This design was run with modified .lib files in place of the original ASAP7 PDK's. Gate delays, capacitances and power were changed (see the excerpt below), so these are not the results of the original ASAP7. The PDK's .lef, .gds and wire RC files are unchanged.

[src/rtl/pid_output_stage.sv]
// PID output stage: sums P/I/D contributions, saturates the result to a 6-bit
// signed control value, offsets it into a 0..63 duty and applies that duty to
// a 64-cycle PWM only at a period boundary so the output never glitches
// mid-period.
module pid_output_stage #(
  parameter int OFFSET = 32
) (
  input  logic       clk,
  input  logic       rst_n,
  input  logic       ena,
  input  logic       sample,
  input  logic [5:0] p_contrib,
  input  logic [5:0] i_contrib,
  input  logic [5:0] d_contrib,
  output logic       busy,
  output logic [5:0] u,
  output logic       sat,
  output logic [5:0] duty,
  output logic       pwm_out
);

  typedef enum logic [1:0] {
    IDLE      = 2'd0,
    ADD       = 2'd1,
    CLAMP     = 2'd2,
    WAIT_WRAP = 2'd3
  } state_t;

  localparam logic [5:0] OFFSET6 = 6'(OFFSET);

  state_t             state_reg;
  state_t             state_next;
  logic [5:0]         cnt_reg;
  logic [5:0]         p_reg;
  logic [5:0]         i_reg;
  logic [5:0]         d_reg;
  logic signed [7:0]  acc_reg;
  logic [5:0]         u_reg;
  logic               sat_reg;
  logic [5:0]         duty_reg;
  logic [5:0]         pending_reg;

  logic signed [7:0]  sum_next;
  logic [5:0]         u_next;
  logic               sat_next;
  logic               wrap_edge;

  // The PWM period ends on the enabled edge that takes cnt from 63 to 0.
  assign wrap_edge = ena && (cnt_reg == 6'd63);

  // Saturating final sum; 8 bits holds any p+i+d without overflow.
  always_comb begin
    sum_next = acc_reg + $signed({{2{d_reg[5]}}, d_reg});
    u_next   = sum_next[5:0];
    sat_next = 1'b0;
    if (sum_next > 8'sd31) begin
      u_next   = 6'd31;
      sat_next = 1'b1;
    end else if (sum_next < -8'sd32) begin
      u_next   = 6'b100000;
      sat_next = 1'b1;
    end
  end

  // State register: only advances on enabled edges, reset wins over everything.
  always_ff @(posedge clk) begin
    if (!rst_n) begin
      state_reg <= IDLE;
    end else if (ena) begin
      state_reg <= state_next;
    end
  end

  // Next-state logic for the capture / add / clamp / wait-for-wrap sequence.
  always_comb begin
    state_next = state_reg;
    case (state_reg)
      IDLE:      if (sample) state_next = ADD;
      ADD:       state_next = CLAMP;
      CLAMP:     state_next = WAIT_WRAP;
      WAIT_WRAP: if (cnt_reg == 6'd63) state_next = IDLE;
      default:   state_next = IDLE;
    endcase
  end

  // Datapath and PWM counter; all of it freezes while ena is low.
  always_ff @(posedge clk) begin
    if (!rst_n) begin
      cnt_reg     <= 6'd0;
      p_reg       <= 6'd0;
      i_reg       <= 6'd0;
      d_reg       <= 6'd0;
      acc_reg     <= 8'sd0;
      u_reg       <= 6'd0;
      sat_reg     <= 1'b0;
      duty_reg    <= 6'd0;
      pending_reg <= 6'd0;
    end else if (ena) begin
      cnt_reg <= cnt_reg + 6'd1;
      case (state_reg)
        IDLE: begin
          if (sample) begin
            p_reg <= p_contrib;
            i_reg <= i_contrib;
            d_reg <= d_contrib;
          end
        end
        ADD: begin
          acc_reg <= $signed({{2{p_reg[5]}}, p_reg}) + $signed({{2{i_reg[5]}}, i_reg});
        end
        CLAMP: begin
          u_reg       <= u_next;
          sat_reg     <= sat_next;
          pending_reg <= u_next + OFFSET6;
        end
        WAIT_WRAP: begin
          if (wrap_edge) duty_reg <= pending_reg;
        end
        default: ;
      endcase
    end
  end

  // Outputs: busy covers the whole capture-to-apply window, PWM gated by ena.
  always_comb begin
    busy    = (state_reg != IDLE);
    u       = u_reg;
    sat     = sat_reg;
    duty    = duty_reg;
    pwm_out = ena && (cnt_reg < duty_reg);
  end

endmodule

[config.mk]
export PLATFORM = asap7
export DESIGN_NAME = pid_output_stage
export DESIGN_NICKNAME = d
export VERILOG_FILES = /design/src/rtl/pid_output_stage.sv
export SDC_FILE = /design/constraint.sdc
export NUM_CORES = 1
export LEC_CHECK = 0
export BUFFER_PORTS_ARGS = -buffer_cell BUFx2_ASAP7_75t_R
export CAP_MARGIN = 20
export CORE_MARGIN = 1.2
export CORE_UTILIZATION = 58
export CORNER = WC
export DETAILED_ROUTE_END_ITERATION = 8
export HOLD_SLACK_MARGIN = 8.0
export MAX_ROUTING_LAYER = M5
export PLACE_DENSITY = 0.85
export SYNTH_ARGS = -nofsm -noshare
export SYNTH_HDL_FRONTEND = slang
export SYNTH_SLANG_ARGS = --single-unit
export WC_NLDM_LIB_FILES = /design/modified/asap7sc7p5t_AO_RVT_SS_nldm_211120.lib /design/modified/asap7sc7p5t_INVBUF_RVT_SS_nldm_220122.lib /design/modified/asap7sc7p5t_OA_RVT_SS_nldm_211120.lib /design/modified/asap7sc7p5t_SIMPLE_RVT_SS_nldm_211120.lib /design/modified/asap7sc7p5t_SEQ_RVT_SS_nldm_220123.lib
[constraint.sdc]
# times in ps, capacitances in fF
create_clock -name clk -period 1035 [get_ports clk]
set_input_delay 103.5 -clock clk [delete_from_list [all_inputs] [get_ports clk]]
set_output_delay 103.5 -clock clk [all_outputs]
set_load 2 [all_outputs]
[asap7_excerpts/config.mk]
# From asap7/config.mk (excerpt)
# The design's config.mk overrides what is set with ?=.
export DONT_USE_CELLS          = *x1p*_ASAP7* *xp*_ASAP7*
export DONT_USE_CELLS          += SDF* ICG*
export MIN_ROUTING_LAYER       ?= M2
export MIN_CLK_ROUTING_LAYER   ?= M4
export MAX_ROUTING_LAYER       ?= M7
[asap7_excerpts/tech.lef]
# From asap7/lef/asap7_tech_1x_201209.lef (excerpt)
LAYER M2
  TYPE ROUTING ;
  DIRECTION HORIZONTAL ;
  WIDTH 0.018 ;
  PITCH 0.045 0.036 ;
END M2
LAYER M3
  TYPE ROUTING ;
  DIRECTION VERTICAL ;
  PITCH 0.036 ;
  WIDTH 0.018 ;
END M3
LAYER M4
  TYPE ROUTING ;
  DIRECTION HORIZONTAL ;
  PITCH 0.048 ;
  WIDTH 0.024 ;
END M4
LAYER M5
  TYPE ROUTING ;
  DIRECTION VERTICAL ;
  PITCH 0.048 ;
  WIDTH 0.024 ;
END M5
LAYER M6
  TYPE ROUTING ;
  DIRECTION HORIZONTAL ;
  PITCH 0.064 ;
  WIDTH 0.032 ;
END M6
LAYER M7
  TYPE ROUTING ;
  DIRECTION VERTICAL ;
  PITCH 0.064 ;
  WIDTH 0.032 ;
  TYPE ROUTING ;
  DIRECTION VERTICAL ;
END M7
# From asap7/lef/asap7sc7p5t_28_R_1x_220121a.lef (excerpt)
SITE asap7sc7p5t
  CLASS CORE ;
  SIZE 0.054 BY 0.270 ;
END asap7sc7p5t
[asap7_excerpts/setRC.tcl]
# From asap7/setRC.tcl (excerpt)
# kohm/um and fF/um, for estimates until the routed wires are extracted.
set_layer_rc -layer M2 -resistance 4.62311E-02 -capacitance 1.84542E-01
set_layer_rc -layer M3 -resistance 3.63251E-02 -capacitance 1.53955E-01
set_layer_rc -layer M4 -resistance 2.03083E-02 -capacitance 1.89434E-01
set_layer_rc -layer M5 -resistance 1.93005E-02 -capacitance 1.71593E-01
set_layer_rc -layer M6 -resistance 1.18619E-02 -capacitance 1.76146E-01
set_layer_rc -layer M7 -resistance 1.25311E-02 -capacitance 1.47030E-01
set_wire_rc -signal -resistance 3.23151E-02 -capacitance 1.73323E-01
set_wire_rc -clock -resistance 5.13971E-02 -capacitance 1.44549E-01
[asap7_excerpts/modified/cells.lib]
/* modified .lib (not the original values) */
/* Excerpt of the modified library that the flow read. It holds, for a selection of cell families,
   the type with the most instances after synthesis of the first run. Some cells of the worst setup
   path after layout of the first run are included. Some of that path's arcs have their delay table,
   with only the index points near the path's slews and loads. Of an arc's conditions, only those
   that set its delay on the path are kept. The other tables are samples, cut to their first index
   points. Units and nominal conditions, the same in each file, are given once. Other cells,
   attributes and tables are omitted. */
/* /design/modified/asap7sc7p5t_AO_RVT_SS_nldm_211120.lib (modified) */
library (asap7sc7p5t_AO_RVT_SS_nldm_211120) {
  delay_model : table_lookup;
  capacitive_load_unit (1,ff);
  leakage_power_unit : "1pW";
  time_unit : "1ps";
  voltage_unit : "1V";
  nom_voltage : 0.63;
  lu_table_template (delay_template_7x7_x1) {
    variable_1 : input_net_transition;
    variable_2 : total_output_net_capacitance;
  }
  cell (AO21x1_ASAP7_75t_R) {
    area : 0.08748;
    leakage_power () {
      value : 1037.12;
    }
    pin (Y) {
      direction : output;
      function : "(A1 * A2) + (B)";
      max_capacitance : 46.08;
    }
    pin (A1) {
      direction : input;
      capacitance : 0.370444;
      rise_capacitance : 0.370444;
      fall_capacitance : 0.365083;
    }
    pin (A2) {
      direction : input;
      capacitance : 0.380341;
      rise_capacitance : 0.38017;
      fall_capacitance : 0.380341;
    }
    pin (B) {
      direction : input;
      capacitance : 0.380982;
      rise_capacitance : 0.378246;
      fall_capacitance : 0.380982;
    }
  }
  cell (AO31x2_ASAP7_75t_R) {
    area : 0.23328;
    pin (Y) {
      direction : output;
      function : "(A1 * A2 * A3) + (B)";
      max_capacitance : 92.16;
      timing () {
        related_pin : "B";
        timing_sense : positive_unate;
        timing_type : combinational;
        when : "(A1 * A2 * !A3)";
        cell_fall (delay_template_7x7_x1) {
          index_1 ("20, 40, 80, 160");
          index_2 ("1.44, 2.88, 5.76");
          values ( \
            "44.322, 50.4735, 60.9701", \
            "52.5912, 58.6393, 69.1396", \
            "63.4788, 69.9339, 80.7076", \
            "76.5897, 83.3461, 94.4574" \
          );
        }
      }
    }
    pin (A1) {
      direction : input;
      capacitance : 0.737892;
      rise_capacitance : 0.731686;
      fall_capacitance : 0.737892;
    }
    pin (A2) {
      direction : input;
      capacitance : 0.685592;
      rise_capacitance : 0.685592;
      fall_capacitance : 0.683904;
    }
    pin (A3) {
      direction : input;
      capacitance : 0.678875;
      rise_capacitance : 0.678875;
      fall_capacitance : 0.675545;
    }
    pin (B) {
      direction : input;
      capacitance : 0.618638;
      rise_capacitance : 0.618638;
      fall_capacitance : 0.618336;
    }
  }
}
/* /design/modified/asap7sc7p5t_INVBUF_RVT_SS_nldm_220122.lib (modified) */
library (asap7sc7p5t_INVBUF_RVT_SS_nldm_211120) {
  lu_table_template (delay_template_7x7_x1) {
    variable_1 : input_net_transition;
    variable_2 : total_output_net_capacitance;
  }
  cell (BUFx2_ASAP7_75t_R) {
    area : 0.0729;
    leakage_power () {
      value : 1037.25;
    }
    pin (Y) {
      direction : output;
      function : "A";
      max_capacitance : 92.16;
      timing () {
        related_pin : "A";
        timing_sense : positive_unate;
        timing_type : combinational;
        cell_rise (delay_template_7x7_x1) {
          index_1 ("5, 10");
          index_2 ("1.44, 2.88");
          values ( \
            "39.7836, 48.4188", \
            "42.8758, 51.5497" \
          );
        }
      }
    }
    pin (A) {
      direction : input;
      capacitance : 0.420395;
      rise_capacitance : 0.420395;
      fall_capacitance : 0.420291;
    }
  }
  cell (INVx1_ASAP7_75t_R) {
    area : 0.04374;
    leakage_power () {
      value : 777.874;
    }
    pin (Y) {
      direction : output;
      function : "!A";
      max_capacitance : 46.08;
      timing () {
        related_pin : "A";
        timing_sense : negative_unate;
        timing_type : combinational;
        cell_rise (delay_template_7x7_x1) {
          index_1 ("5, 10, 20");
          index_2 ("0.72, 1.44, 2.88");
          values ( \
            "9.33987, 13.7459, 22.446", \
            "11.0032, 15.4396, 24.1496", \
            "14.2974, 18.8271, 27.5567" \
          );
        }
      }
    }
    pin (A) {
      direction : input;
      capacitance : 0.4688;
      rise_capacitance : 0.4688;
      fall_capacitance : 0.468271;
    }
  }
}
/* /design/modified/asap7sc7p5t_OA_RVT_SS_nldm_211120.lib (modified) */
library (asap7sc7p5t_OA_RVT_SS_nldm_211120) {
  lu_table_template (delay_template_7x7_x1) {
    variable_1 : input_net_transition;
    variable_2 : total_output_net_capacitance;
  }
  power_lut_template (power_template_7x7_x1) {
    variable_1 : input_transition_time;
    variable_2 : total_output_net_capacitance;
  }
  cell (OA211x2_ASAP7_75t_R) {
    area : 0.11664;
    leakage_power () {
      value : 1818.22;
    }
    pin (Y) {
      direction : output;
      function : "(A1 * B * C) + (A2 * B * C)";
      max_capacitance : 92.16;
      internal_power () {
        related_pin : "C";
        when : "(!A1 * A2 * B)";
        rise_power (power_template_7x7_x1) {
          index_1 ("5, 10");
          index_2 ("1.44, 2.88");
          values ( \
            "0.177371, 0.182019", \
            "0.176537, 0.181199" \
          );
        }
      }
    }
    pin (A1) {
      direction : input;
      capacitance : 0.416317;
      rise_capacitance : 0.41405;
      fall_capacitance : 0.416317;
    }
    pin (A2) {
      direction : input;
      capacitance : 0.442891;
      rise_capacitance : 0.442891;
      fall_capacitance : 0.442477;
    }
    pin (B) {
      direction : input;
      capacitance : 0.335747;
      rise_capacitance : 0.335747;
      fall_capacitance : 0.33114;
    }
    pin (C) {
      direction : input;
      capacitance : 0.345144;
      rise_capacitance : 0.345144;
      fall_capacitance : 0.338807;
    }
  }
  cell (OA21x2_ASAP7_75t_R) {
    area : 0.10206;
    pin (Y) {
      direction : output;
      function : "(A1 * B) + (A2 * B)";
      max_capacitance : 92.16;
      timing () {
        related_pin : "B";
        timing_sense : positive_unate;
        timing_type : combinational;
        when : "(A1 * !A2)";
        cell_fall (delay_template_7x7_x1) {
          index_1 ("10, 20, 40");
          index_2 ("1.44, 2.88");
          values ( \
            "38.8988, 45.4491", \
            "44.3554, 50.9122", \
            "54.4847, 61.1038" \
          );
        }
      }
    }
    pin (A1) {
      direction : input;
      capacitance : 0.471965;
      rise_capacitance : 0.467665;
      fall_capacitance : 0.471965;
    }
    pin (A2) {
      direction : input;
      capacitance : 0.49949;
      rise_capacitance : 0.49949;
      fall_capacitance : 0.498773;
    }
    pin (B) {
      direction : input;
      capacitance : 0.489079;
      rise_capacitance : 0.489079;
      fall_capacitance : 0.483503;
    }
  }
}
/* /design/modified/asap7sc7p5t_SIMPLE_RVT_SS_nldm_211120.lib (modified) */
library (asap7sc7p5t_SIMPLE_RVT_SS_nldm_211120) {
  lu_table_template (delay_template_7x7_x1) {
    variable_1 : input_net_transition;
    variable_2 : total_output_net_capacitance;
  }
  power_lut_template (power_template_7x7_x1) {
    variable_1 : input_transition_time;
    variable_2 : total_output_net_capacitance;
  }
  cell (AND2x2_ASAP7_75t_R) {
    area : 0.08748;
    leakage_power () {
      value : 1648.68;
    }
    pin (Y) {
      direction : output;
      function : "(A * B)";
      max_capacitance : 92.16;
      timing () {
        related_pin : "A";
        timing_sense : positive_unate;
        timing_type : combinational;
        cell_rise (delay_template_7x7_x1) {
          index_1 ("5, 10");
          index_2 ("1.44, 2.88");
          values ( \
            "27.765, 33.3322", \
            "29.1641, 34.7286" \
          );
        }
      }
    }
    pin (A) {
      direction : input;
      capacitance : 0.407221;
      rise_capacitance : 0.407221;
      fall_capacitance : 0.39781;
    }
    pin (B) {
      direction : input;
      capacitance : 0.446253;
      rise_capacitance : 0.445798;
      fall_capacitance : 0.446253;
    }
  }
  cell (FAx1_ASAP7_75t_R) {
    area : 0.20412;
    leakage_power () {
      value : 3448.88;
    }
    pin (CON) {
      direction : output;
      function : "(!A * !B) + (!A * !CI) + (!B * !CI)";
      max_capacitance : 46.08;
      timing () {
        related_pin : "CI";
        timing_sense : negative_unate;
        timing_type : combinational;
        when : "(A * !B)";
        cell_fall (delay_template_7x7_x1) {
          index_1 ("40, 80");
          index_2 ("0.72, 1.44, 2.88");
          values ( \
            "31.0463, 37.4933, 49.8433", \
            "41.0481, 49.4513, 63.7685" \
          );
        }
      }
    }
    pin (SN) {
      direction : output;
      function : "(A * B * !CI) + (A * !B * CI) + (!A * B * CI) + (!A * !B * !CI)";
      max_capacitance : 46.08;
    }
    pin (A) {
      direction : input;
      capacitance : 1.37876;
      rise_capacitance : 1.37876;
      fall_capacitance : 1.37606;
    }
    pin (B) {
      direction : input;
      capacitance : 1.50861;
      rise_capacitance : 1.50778;
      fall_capacitance : 1.50861;
    }
    pin (CI) {
      direction : input;
      capacitance : 1.1448;
      rise_capacitance : 1.14103;
      fall_capacitance : 1.1448;
    }
  }
  cell (NAND2x1_ASAP7_75t_R) {
    area : 0.08748;
    leakage_power () {
      value : 999.502;
    }
    pin (Y) {
      direction : output;
      function : "(!A) + (!B)";
      max_capacitance : 46.08;
      timing () {
        related_pin : "A";
        timing_sense : negative_unate;
        timing_type : combinational;
        cell_rise (delay_template_7x7_x1) {
          index_1 ("20, 40");
          index_2 ("2.88, 5.76");
          values ( \
            "48.3447, 74.3886", \
            "58.9644, 84.4939" \
          );
        }
      }
      internal_power () {
        related_pin : "B";
        rise_power (power_template_7x7_x1) {
          index_1 ("5, 10, 20");
          index_2 ("0.72, 1.44, 2.88");
          values ( \
            "0.156382, 0.161274, 0.164832", \
            "0.14996, 0.156084, 0.160326", \
            "0.144972, 0.148276, 0.15446" \
          );
        }
      }
    }
    pin (A) {
      direction : input;
      capacitance : 0.804662;
      rise_capacitance : 0.804662;
      fall_capacitance : 0.776405;
    }
    pin (B) {
      direction : input;
      capacitance : 0.804266;
      rise_capacitance : 0.804186;
      fall_capacitance : 0.804266;
    }
  }
  cell (NOR2x1_ASAP7_75t_R) {
    area : 0.08748;
    leakage_power () {
      value : 946.771;
    }
    pin (Y) {
      direction : output;
      function : "(!A * !B)";
      max_capacitance : 46.08;
      timing () {
        related_pin : "A";
        timing_sense : negative_unate;
        timing_type : combinational;
        cell_rise (delay_template_7x7_x1) {
          index_1 ("20, 40, 80");
          index_2 ("0.72, 1.44, 2.88");
          values ( \
            "30.5477, 38.3822, 53.8081", \
            "37.0109, 46.3281, 62.535", \
            "44.5813, 56.404, 75.7958" \
          );
        }
      }
    }
    pin (A) {
      direction : input;
      capacitance : 1.00602;
      rise_capacitance : 0.977008;
      fall_capacitance : 1.00602;
    }
    pin (B) {
      direction : input;
      capacitance : 1.02255;
      rise_capacitance : 1.02255;
      fall_capacitance : 1.02071;
    }
  }
  cell (OR3x1_ASAP7_75t_R) {
    area : 0.08748;
    leakage_power () {
      value : 949.375;
    }
    pin (Y) {
      direction : output;
      function : "(A) + (B) + (C)";
      max_capacitance : 46.08;
    }
    pin (A) {
      direction : input;
      capacitance : 0.422868;
      rise_capacitance : 0.422868;
      fall_capacitance : 0.422298;
    }
    pin (B) {
      direction : input;
      capacitance : 0.393395;
      rise_capacitance : 0.388318;
      fall_capacitance : 0.393395;
    }
    pin (C) {
      direction : input;
      capacitance : 0.393796;
      rise_capacitance : 0.386917;
      fall_capacitance : 0.393796;
    }
  }
  cell (OR5x1_ASAP7_75t_R) {
    area : 0.11664;
    pin (Y) {
      direction : output;
      function : "(A) + (B) + (C) + (D) + (E)";
      max_capacitance : 46.08;
      timing () {
        related_pin : "D";
        timing_sense : positive_unate;
        timing_type : combinational;
        cell_fall (delay_template_7x7_x1) {
          index_1 ("80, 160, 320");
          index_2 ("0.72, 1.44");
          values ( \
            "116.665, 126.797", \
            "127.365, 137.917", \
            "141.653, 152.956" \
          );
        }
      }
    }
    pin (A) {
      direction : input;
      capacitance : 0.371955;
      rise_capacitance : 0.371955;
      fall_capacitance : 0.370352;
    }
    pin (B) {
      direction : input;
      capacitance : 0.334749;
      rise_capacitance : 0.329947;
      fall_capacitance : 0.334749;
    }
    pin (C) {
      direction : input;
      capacitance : 0.333559;
      rise_capacitance : 0.327309;
      fall_capacitance : 0.333559;
    }
    pin (D) {
      direction : input;
      capacitance : 0.334545;
      rise_capacitance : 0.327182;
      fall_capacitance : 0.334545;
    }
    pin (E) {
      direction : input;
      capacitance : 0.363186;
      rise_capacitance : 0.355062;
      fall_capacitance : 0.363186;
    }
  }
  cell (XNOR2x2_ASAP7_75t_R) {
    area : 0.16038;
    leakage_power () {
      value : 3509.56;
    }
    pin (Y) {
      direction : output;
      function : "(A * B) + (!A * !B)";
      max_capacitance : 92.16;
      timing () {
        related_pin : "A";
        timing_sense : positive_unate;
        timing_type : combinational;
        when : "B";
        cell_rise (delay_template_7x7_x1) {
          index_1 ("5, 10");
          index_2 ("1.44, 2.88");
          values ( \
            "30.2923, 35.8828", \
            "31.5495, 37.1419" \
          );
        }
      }
    }
    pin (A) {
      direction : input;
      capacitance : 0.784906;
      rise_capacitance : 0.784198;
      fall_capacitance : 0.784906;
    }
    pin (B) {
      direction : input;
      capacitance : 0.747148;
      rise_capacitance : 0.747148;
      fall_capacitance : 0.673074;
    }
  }
}
/* /design/modified/asap7sc7p5t_SEQ_RVT_SS_nldm_220123.lib (modified) */
library (asap7sc7p5t_SEQ_RVT_SS_nldm_220123) {
  lu_table_template (delay_template_7x7) {
    variable_1 : input_net_transition;
    variable_2 : total_output_net_capacitance;
  }
  power_lut_template (passive_power_template_7x1) {
    variable_1 : input_transition_time;
  }
  cell (DFFHQNx1_ASAP7_75t_R) {
    area : 0.2916;
    leakage_power () {
      value : 2613.04;
    }
    pin (QN) {
      direction : output;
      function : "IQN";
      max_capacitance : 46.08;
      timing () {
        related_pin : "CLK";
        timing_sense : non_unate;
        timing_type : rising_edge;
        cell_fall (delay_template_7x7) {
          index_1 ("40, 80, 160, 320");
          index_2 ("2.88, 5.76, 11.52");
          values ( \
            "103.617, 122.863, 154.37", \
            "114.348, 133.593, 165.111", \
            "129.416, 148.662, 180.215", \
            "150.509, 169.811, 201.326" \
          );
        }
      }
    }
    pin (CLK) {
      direction : input;
      capacitance : 0.348378;
      rise_capacitance : 0.348322;
      fall_capacitance : 0.348378;
      internal_power () {
        when : "(!D * !QN)";
        fall_power (passive_power_template_7x1) {
          index_1 ("5, 10");
          values ( \
            "0.546075, 0.543531" \
          );
        }
      }
    }
    pin (D) {
      direction : input;
      capacitance : 0.409286;
      rise_capacitance : 0.409286;
      fall_capacitance : 0.404552;
    }
    ff (IQN,IQNN) {
      clocked_on : "CLK";
      next_state : "!D";
    }
  }
}
Results with the modified .lib:
Cells and area after synthesis of the first run, for the excerpt's cell types.
Cells by type: DFFHQNx1 (number 47, area 13.705 um^2); BUFx2 (number 42, area 3.062 um^2); INVx1 (number 41, area 1.793 um^2); NAND2x1 (number 37, area 3.237 um^2); OA211x2 (number 34, area 3.966 um^2); AND2x2 (number 11, area 0.962 um^2); XNOR2x2 (number 9, area 1.443 um^2); OA21x2 (number 8, area 0.816 um^2); FAx1 (number 7, area 1.429 um^2); NOR2x1 (number 7, area 0.612 um^2); AO21x1 (number 6, area 0.525 um^2); OR3x1 (number 6, area 0.525 um^2); OR5x1 (number 2, area 0.233 um^2); AO31x2 (number 1, area 0.233 um^2); types not in the excerpt (17) (number 51, area 6.255 um^2); total (number 309, area 38.797 um^2).

Cell delays on the worst setup path of the routed design of the first run. Extracted parasitics: loads include the wires, and delays are computed at the effective capacitance, not at the whole load.

Kind: reg-to-reg. Launch clock arrival: 132.9 ps.

Arc by arc: DFFHQNx1 (arc CLK->QN, edges rise->fall, input wire delay 0.0 ps, input transition 88.3 ps, fanout 4, load capacitance 3.18 fF, cell delay 117.9 ps); NOR2x1 (arc A->Y, edges fall->rise, input wire delay 0.2 ps, input transition 59.0 ps, fanout 1, load capacitance 1.22 fF, cell delay 47.8 ps); FAx1 (arc CI->CON, edges rise->fall, input wire delay 0.1 ps, input transition 59.0 ps, fanout 2, load capacitance 1.64 fF, cell delay 44.9 ps); MAJx2 (arc C->Y, edges fall->fall, input wire delay 0.1 ps, input transition 54.0 ps, fanout 1, load capacitance 0.78 fF, cell delay 50.4 ps); MAJx2 (arc C->Y, edges fall->fall, input wire delay 0.1 ps, input transition 16.8 ps, fanout 2, load capacitance 1.59 fF, cell delay 44.2 ps); MAJx2 (arc C->Y, edges fall->fall, input wire delay 0.1 ps, input transition 20.7 ps, fanout 1, load capacitance 0.76 fF, cell delay 42.3 ps); MAJx2 (arc C->Y, edges fall->fall, input wire delay 0.1 ps, input transition 16.8 ps, fanout 1, load capacitance 1.26 fF, cell delay 43.0 ps); FAx1 (arc CI->SN, edges fall->fall, input wire delay 0.1 ps, input transition 18.4 ps, fanout 4, load capacitance 2.14 fF, cell delay 100.7 ps); OR5x1 (arc D->Y, edges fall->fall, input wire delay 0.2 ps, input transition 104.1 ps, fanout 1, load capacitance 0.90 fF, cell delay 122.4 ps); AO31x2 (arc B->Y, edges fall->fall, input wire delay 0.1 ps, input transition 40.9 ps, fanout 1, load capacitance 0.64 fF, cell delay 49.5 ps); OA21x2 (arc B->Y, edges fall->fall, input wire delay 0.1 ps, input transition 14.8 ps, fanout 2, load capacitance 1.31 fF, cell delay 40.9 ps); NAND2x1 (arc A->Y, edges fall->rise, input wire delay 0.1 ps, input transition 24.9 ps, fanout 4, load capacitance 4.20 fF, cell delay 62.6 ps); OAI22x1 (arc A1->Y, edges rise->fall, input wire delay 0.6 ps, input transition 100.9 ps, fanout 1, load capacitance 0.71 fF, cell delay 48.9 ps).

Data arrival time: 950.2 ps. Data required time: 1164.0 ps. Path slack: 213.8 ps.

Results with the modified .lib:
==> flow_summary_export.csv, run 1 <==
group,metric,value,unit
layout,largest_register_ffs,7,
place,post-dp-hpwl,446,um
sta,setup_viol_count_final,0,
global_routing,overflow,0,
logic_synthesis,syn_nets,338,
layout,drive_above_1_share,40.98,%
die,die_w,10.58,um
route,drc,0,
logic_synthesis,seq_area_frac_synth,35.33,%
route,drt-total-wl,574,um
sta,rsz0062_at_grt,"false",
route,drtAntennaViolNets,0,
clocking,ctsHtreeMaxLevel,2,
place,preCtsSetupSlack,231.0,ps
route,drt_iter0_drc,37,
die,die-area,111.9,sq um
sta,max_freq,1218,MHz
route,viasPerCell,6.631,
route,route.detailed.wl_per_inst,1.581,um
global_routing,grt_pass1_wl,960,um
sta,worst_pin_slew,226.0,ps
power_and_ir_drop,power_leakage,0.4240,uW
clocking,clk_latency,134,ps
sta,period_needed,821.2,ps
run_status,status,"finished, final reports clean",
job,maxCapViolCount,0,
global_routing,first_global_vias,2247,
clocking,cts_tree,"done",
setup_path,required,1164,ps
logic_synthesis,synth_warnings,1,
logic_synthesis,synth-seq-cells,47,
place,port_buffers,36,
die,die_y,10.58,um
logic_synthesis,syn_area,38.80,sq um
die,core_area,63.42,sq um
logic_synthesis,synthCells,309,
logic_synthesis,synth.distinct_cells,31,
die,start_util,61.17,%
setup_path,crit_type,"flip-flop to flip-flop",
power_and_ir_drop,power_density,2418,nW/um^2
sta,fin_crit_sh,79.35,%
power_and_ir_drop,vdd.ir_drop.worst,777.6,uV
route,vias,2407,
die,pin_count,37,
global_routing,grt_max_degree,37,
clocking,cts_hold_buf,0,
logic_synthesis,synth.avg_cell_area,0.1256,sq um
die,rows,29,
clocking,post-cts-setup-buffers,0,
clocking,clock_path_buffers,2,
sta,fin_ws,213.8,ps
clocking,cts_buffers,5,
worst_hold_path,hp-class,"primary input to flip-flop",
place,gp_congestion,0.5872,
layout,diodes,0,
sta,slew_violations,0,
setup_path,worstPathMaxFanout,4,
clocking,clk_root_buffer_cell,"BUFx2",
setup_path,critical_path_arrival,950,ps
sta,setup-tns-final,0,ps
layout,syn_to_final_growth,3.534,%
setup_path,endpoint_kind,"flip-flop",
layout,layout.nets,333,
global_routing,track_usage,8.507,%
sta,hold_viol,0,
setup_path,cp-start-kind,"flip-flop",
sta,clock_skew,14.03,ps
route,dr.pass1.iters,2,
sta,slew_headroom,29.38,%
clocking,clock-sinks,47,
clocking,cts_resized,0,
clocking,path_clk_slew,92,ps
synth_stat cells:
library cell / count / share of area [%]
OA21x2: 8 / 2.1
OR3x1: 6 / 1.4
NAND3x1: 2 / 0.83
AND4x1: 2 / 0.53
NOR2x1: 7 / 1.6
BUFx12f: 1 / 0.68
XNOR2x2: 9 / 3.7
OAI21x1: 3 / 0.90
AO22x1: 1 / 0.34
AND3x1: 4 / 0.90
OA211x2: 34 / 10
BUFx2: 42 / 7.9
OR5x1: 2 / 0.60
AOI21x1: 2 / 0.60
OR4x1: 5 / 1.3
AO221x1: 4 / 1.5
AND2x2: 11 / 2.5
OAI22x1: 4 / 1.5
INVx1: 41 / 4.6
AO31x2: 1 / 0.60
BUFx3: 7 / 1.6
DFFHQNx1: 47 / 35
OA22x2: 2 / 0.75
AO21x1: 6 / 1.4
FAx1: 7 / 3.7
INVx3: 1 / 0.19
XOR2x2: 3 / 1.2
OR2x6: 1 / 0.45
NAND2x1: 37 / 8.3
OR2x2: 2 / 0.45
MAJx2: 7 / 2.4
layout make-up:
| class | count | area [sq um] |
|---|---|---|
| sequential | 47 | 13.71 |
| clock buffer | 7 | 0.7436 |
| inverter | 42 | 1.866 |
| timing repair buffer | 38 | 2.799 |
| clock inverter | 1 | 0.07290 |
| multi-input combinational | 170 | 19.29 |
| fill | 325 | 23.26 |
| tap | 58 | 1.691 |
cell usage in the layout (no fill, tap or decap), drive strengths merged, types with 5 or more instances in the layout:
cell type / instances
MAJ: 7
BUF: 45
INV: 43
OA211: 34
AO21: 6
DFFHQN: 47
NOR2: 7
XNOR2: 9
OA21: 8
OR3: 6
OR4: 5
AND2: 11
FA: 7
NAND2: 37
power breakdown:
group          internal (uW)  switching, uW
registers               54.8           2.20
logic                   10.5           5.98
clock network           12.2           11.0
critical path: stages (launching register included):
cell      delay (ps)
DFFHQNx1         118
NOR2x1            48
FAx1              45
MAJx2             50
MAJx2             44
MAJx2             42
MAJx2             43
FAx1             101
OR5x1            122
AO31x2            49
OA21x2            41
NAND2x1           63
OAI22x1           49
worst paths after layout:
check	slack, ps	cells past startpoint	endpoint	start
min	39	2	i_reg[1]	i_contrib[1]
max	214	12	u[2]	acc_reg[0]
max reg2reg	214	12	u[2]	acc_reg[0]
min reg2reg	110	3	u[5]	u[5]
through the flow:
step	hold slack [ps]	instance area [sq um]	power (uW)	util, %	cells
floorplan	107.3	38.80	75.08	-	309
global placement	110.6	39.35	75.57	62.05	355
detailed placement	112.5	39.35	75.80	62.05	355
CTS	34.50	40.17	97.27	63.33	363
global route	25.08	40.17	99.59	63.33	363
finish	38.70	40.17	97.13	63.33	363
per-layer routing:
layer | GRT usage [%] | share of wire (%) | wire length, um | vias to the layer above
M1 | - | - | - | 964
M2 | 15.00 | 41 | 236 | 1305
M3 | 12.59 | 48 | 275 | 119
M4 | 1.561 | 6.8 | 39 | 19
M5 | 2.711 | 3.8 | 22 | 0
M6 | - | 0 | 0 | 0
M7 | - | 0 | 0 | -
cell families (layout without fill, tap and decap cells):
| group | after synthesis | count (layout) | synth area share [%] |
|---|---|---|---|
| adders and majority gates | 14 | 14 | 6.050 |
| DFF | 47 | 47 | 35.33 |
| and+or+nand+nor | 79 | 79 | 18.83 |
| xor gates and xnor gates | 12 | 12 | 4.961 |
| AOI/OAI and AO/OA | 65 | 65 | 19.88 |
| buffers and inverters | 92 | 88 | 14.96 |
Power figures use the tool's default switching activity.
==> run 2: changes to the inputs <==
Settings changed: CORE_UTILIZATION 58 to 53, PLACE_DENSITY 0.85 to 0.82.
Clock period 1035 ps to 710 ps, I/O delays scaled along.
Results with the modified .lib:
==> run 2 against run 1 <==
Against the previous run: the run now ends with setup timing unresolved; worst setup slack got worse by 230 ps; global-route usage down 0.46 points; combinational power rose by 63%; register-to-register slack worse by 230 ps; clock power is 40% higher; sequential cell count is the same; die area is 7.3% higher; first-iteration DRC count rose by 110%; wire length rose by 3.7%; utilization fell by 3.5 points; critical endpoint is now sat.
==> flow_summary_export.csv, run 2 (same netlist as run 1, synthesis figures left out) <==
group,metric,value,unit
place,post-dp-hpwl,447.7,um
sta,slew_violations,0,
sta,max_freq,1378,MHz
sta,worst_pin_slew,223.8,ps
global_routing,grt_pass1_wl,998,um
setup_path,crit_type,"flip-flop to flip-flop",
setup_path,reg2reg_from,"acc_reg[0]",
place,port_buffers,36,
layout,final_cell_mix,"BUFx2, DFFHQNx1, INVx1",
route,drt_iter0_drc,79,
setup_path,crit_path_start,"acc_reg[0]",
setup_path,r2r_cells,12,
setup_path,cp-start-kind,"flip-flop",
power_and_ir_drop,vdd.ir_drop.worst,962.2,uV
setup_path,required,848,ps
die,pin_count,37,
power_and_ir_drop,p_int,114.5,uW
layout,largest_register_ffs,7,
clocking,clock_path_buffers,2,
die,core_area,70.96,sq um
layout,syn_to_final_growth,9.434,%
clocking,clk_latency,135,ps
place,gp_congestion,0.5887,
die,rows,31,
clocking,cts_buffers,5,
layout,layout_commonest_cell,"BUFx2",
run_status,violations,"setup timing",
layout,diodes,0,
power_and_ir_drop,swShare,19.52,%
clocking,ctsHtreeMaxLevel,2,
run_status,status,"finished, violations left",
sta,fin_ws,-15.61,ps
worst_hold_path,holdPathStages,3,
layout,nFillCells,378,
sta,period_needed,725.6,ps
worst_hold_path,hp-class,"primary input to flip-flop",
global_routing,grt_max_degree,38,
power_and_ir_drop,combPwrFrac,19.2,%
setup_path,critical_path_arrival,864,ps
layout,multiInputGateArea,19.35,sq um
clocking,cts_tree,"done",
clocking,clock-sinks,47,
sta,rsz0062_at_grt,"true",
job,maxCapViolCount,0,
clocking,path_clk_slew,84,ps
power_and_ir_drop,power_density,3364,nW/um^2
route,drc,0,
sta,setup_viol_count_final,6,
layout,layout.nets,361,
route,viasPerCell,6.256,
layout,final_util,59.83,%
global_routing,first_global_vias,2342,
sta,clock_skew,13.44,ps
layout,seq_area,13.71,sq um
route,drt-total-wl,595,um
die,die_w,10.96,um
clocking,clk_root_buffer_cell,"BUFx2",
die,die-area,120.0,sq um
die,die_y,10.96,um
die,start_util,54.67,%
worst_hold_path,hp-start,"rst_n",
route,drtAntennaViolNets,0,
power_and_ir_drop,clkPwrFrac,22.9,%
sta,slew_headroom,30.08,%
global_routing,track_usage,8.051,%
clocking,cts_resized,0,
power_and_ir_drop,p_sw,27.88,uW
setup_path,endpoint_kind,"flip-flop",
route,route.detailed.wl_per_inst,1.510,um
sta,hold_viol,0,
global_routing,overflow,0,
route,vias,2465,
setup_path,worstPathMaxFanout,3,
power_and_ir_drop,power_leakage,0.4449,uW
route,dr.pass1.iters,4,
power_and_ir_drop,seq_power_share,57.9,%
sta,fin_crit_sh,102.2,%
power_and_ir_drop,total_power,142.8,uW
layout,drive_above_1_share,46.08,%
-- run 2: cell count changes in the layout (fill, tap and decap cells not counted), sizes merged --
cell | before | now
BUF | 45 | 73
INV | 43 | 42
-- run 2: worst paths after layout --
check	to	slack (ps)
worst min-delay path	u[5]	16
worst max-delay path	sat	-16
worst max register to register	sat	-16
worst min register to register	u[5]	110
-- run 2: through the flow --
step	instance area (sq um)	TNS, ps	worst slack [ps]	instances	hold slack (ps)
2_1_floorplan	38.86	-97.69	-23.28	309	102.9
3_3_place_gp	40.31	0	1.790	368	110.6
3_5_place_dp	40.31	-29.95	-7.784	368	112.1
4_1_cts	42.38	-123.5	-24.87	393	10.74
5_1_grt	42.46	-258.3	-47.48	394	13.55
6_report	42.46	-71.49	-15.61	394	16.37
-- run 2: power groups by stage --
stage | registers, uW | logic [uW] | clock network [uW]
CTS | 82.7 | 27.4 | 32.8
finish | 82.7 | 27.4 | 32.7
floorplan | 85.1 | 24.2 | 0
global route | 83.1 | 28.8 | 34.9
detailed placement | 85.6 | 25.8 | 0
global placement | 85.5 | 25.6 | 0
-- run 2: layer usage --
| metal | up-vias | GRT usage [%] | routed length (um) |
|---|---|---|---|
| M4 | 19 | 2.017 | 47 |
| M6 | 0 | - | 0 |
| M2 | 1311 | 13.08 | 238 |
| M7 | - | - | 0 |
| M5 | 0 | 2.193 | 17 |
| M1 | 1019 | - | - |
| M3 | 116 | 12.75 | 291 |
-- run 2: critical path: stages (launching register included) --
cell      delay [ps]
DFFHQNx1         103
NOR2x1            44
FAx1              39
MAJx2             47
MAJx2             43
MAJx2             42
MAJx2             44
FAx1              73
BUFx3             70
OR4x1             75
OA21x2            66
AND2x2            35
OA21x2            50
-- run 2: repair_timing --
action	CTS	global route
endpoints found under the hold margin	17	1
hold buffers	17	1
endpoints found under the setup margin	6	6
pin swaps	8	3
setup buffers	1	0
-- run 2: layout make-up --
class	count	share of cell area [%]
Multi-Input combinational cell	170	45.57
Inverter	42	4.396
Clock buffer	7	1.751
Sequential cell	47	32.28
Tap cell	62	4.258
Timing Repair Buffer	66	11.74
==> run 3: changes to the inputs <==
==> constraint.sdc (replaced) <==
# times in ps, capacitances in fF
create_clock -name clk -period 710 [get_ports clk]
set_input_delay 213 -clock clk [delete_from_list [all_inputs] [get_ports clk]]
set_output_delay 213 -clock clk [all_outputs]
set_load 2 [all_outputs]
Results with the modified .lib:
==> run 3 against run 2 <==
Against the previous run: the flow still finishes with violations (setup timing); critical path depth did not move; via count down 2.7%; clock skew up 0.65 ps; combinational power shrank 3%; die area did not move; critical path type unchanged; first-iteration DRC count up 16%; critical endpoint is now u[0]; final area is essentially flat; sequential cell count unchanged.
==> flow_summary_export.csv, run 3 (same netlist as run 1, synthesis figures left out) <==
group,metric,value,unit
global_routing,overflow,0,
layout,final_cell_mix,"DFFHQNx1, BUFx2, INVx1",
layout,final_util,59.79,%
sta,hold_viol,0,
route,dr.pass1.iters,4,
route,drt_iter0_drc,92,
clocking,cts_hold_buf,0,
clocking,clock_path_buffers,2,
route,wl_m4,36,um
die,rows,31,
setup_path,critical_path_arrival,873,ps
sta,clock_skew,14.10,ps
die,die_w,10.96,um
sta,hold_slack,109.4,ps
route,viasPerCell,6.229,
sta,setup_viol_count_final,7,
route,route.detailed.wl_per_inst,1.525,um
die,die_y,10.96,um
route,wl_m3,289,um
setup_path,required,842,ps
sta,fin_crit_sh,104.3,%
place,post-dp-hpwl,454.2,um
global_routing,track_usage,8.110,%
layout,final_cells,385,
place,dp_cells,371,
setup_path,cp-start-kind,"flip-flop",
layout,drive_above_1_share,46.44,%
route,drtAntennaViolNets,0,
route,top_layer_used,"M5",
worst_hold_path,hp-class,"flip-flop to flip-flop",
route,drc,0,
global_routing,grt_pass1_wl,1011,um
power_and_ir_drop,power_density,3377,nW/um^2
place,port_buffers,36,
sta,slew_violations,0,
sta,slew_headroom,47.10,%
global_routing,grt_max_degree,38,
clocking,cts_tree,"done",
clocking,path_clk_slew,88,ps
die,core_area,70.96,sq um
sta,rsz0062_at_grt,"true",
layout,layout_commonest_cell,"DFFHQNx1",
die,start_util,54.67,%
place,gp_congestion,0.5745,
layout,layout.nets,351,
clocking,cts_buffers,5,
power_and_ir_drop,vdd.ir_drop.worst,904.9,uV
clocking,ctsHtreeMaxLevel,2,
layout,largest_register_ffs,7,
run_status,violations,"setup timing",
die,pin_count,37,
power_and_ir_drop,power_leakage,0.4619,uW
run_status,status,"finished, violations left",
clocking,clk_root_buffer_cell,"BUFx2",
sta,period_needed,740.5,ps
sta,fin_ws,-30.54,ps
layout,syn_to_final_growth,9.358,%
clocking,clock-sinks,47,
setup_path,crit_type,"flip-flop to flip-flop",
clocking,clk_latency,136,ps
die,die-area,120.0,sq um
layout,diodes,0,
route,wl_m2,243,um
place,preCtsSetupSlack,-10.88,ps
route,drt-total-wl,587,um
route,vias,2398,
job,maxCapViolCount,0,
sta,max_freq,1350,MHz
setup_path,worstPathMaxFanout,4,
setup_path,endpoint_kind,"flip-flop",
power_and_ir_drop,total_power,143.3,uW
global_routing,first_global_vias,2394,
sta,worst_pin_slew,169.3,ps
[run 3: cell count changes in the layout (fill, tap and decap cells not counted)]
cell     change
INVx11       +1
NAND2x2      +4
BUFx3        +7
INVx2        +2
INVx1        -2
BUFx2       -19
NAND2x1      -4
BUFx6f       +2
[run 3: report_power, final]
part           internal [uW]  switching [uW]  total [uW]  leakage [uW]
Combinational           16.8            9.42        26.6         0.351
Sequential              79.8            2.78        82.7         0.103
Clock                   17.8            16.1        34.0       0.00791
Total                    115            28.3         143         0.462
[run 3: stage by stage]
step	TNS [ps]	area, sq um
finish	-181.4	42.43
detailed placement	-50.23	40.98
CTS	-123.8	42.25
global placement	0	40.98
floorplan	-102.0	39.21
global route	-308.9	42.43
[run 3: layer usage]
layer  GRT usage (%)  up-vias
M1                 -     1000
M5             1.953        0
M7                 -        -
M3             12.50       91
M2             13.66     1289
M6                 -        0
M4             2.216       18
[run 3: worst paths after layout]
check / from / end / slack (ps) / cells after the start
min: u[5] / u[5] / 109 / 3
max: acc_reg[0] / u[0] / -31 / 12
max reg2reg: acc_reg[0] / u[0] / -31 / 12
min reg2reg: u[5] / u[5] / 109 / 3
[run 3: worst max-delay path, stage by stage, from the launching register on]
cell and delay, ps:
DFFHQNx1 106, NOR2x1 48, FAx1 44, MAJx2 50, MAJx2 43, MAJx2 42, MAJx2 43, FAx1 68
BUFx3 68, OR4x1 76, OA21x2 68, NAND2x2 45, OAI22x1 36
[run 3: final cells by class]
type / instances / area [sq um]
sequential: 47 / 13.71
fill: 378 / 28.53
clock inverter: 1 / 0.07290
tap: 62 / 1.808
inverter: 42 / 2.012
clock buffer: 7 / 0.7436
multi-input combinational: 170 / 19.58
timing repair buffer: 56 / 4.505
[run 3: repair_timing]
action	CTS	global route
pin swaps	9	1
cloned	0	0
gates resized for setup	4	0
endpoints found under the setup margin	7	7
setup buffers	4	2
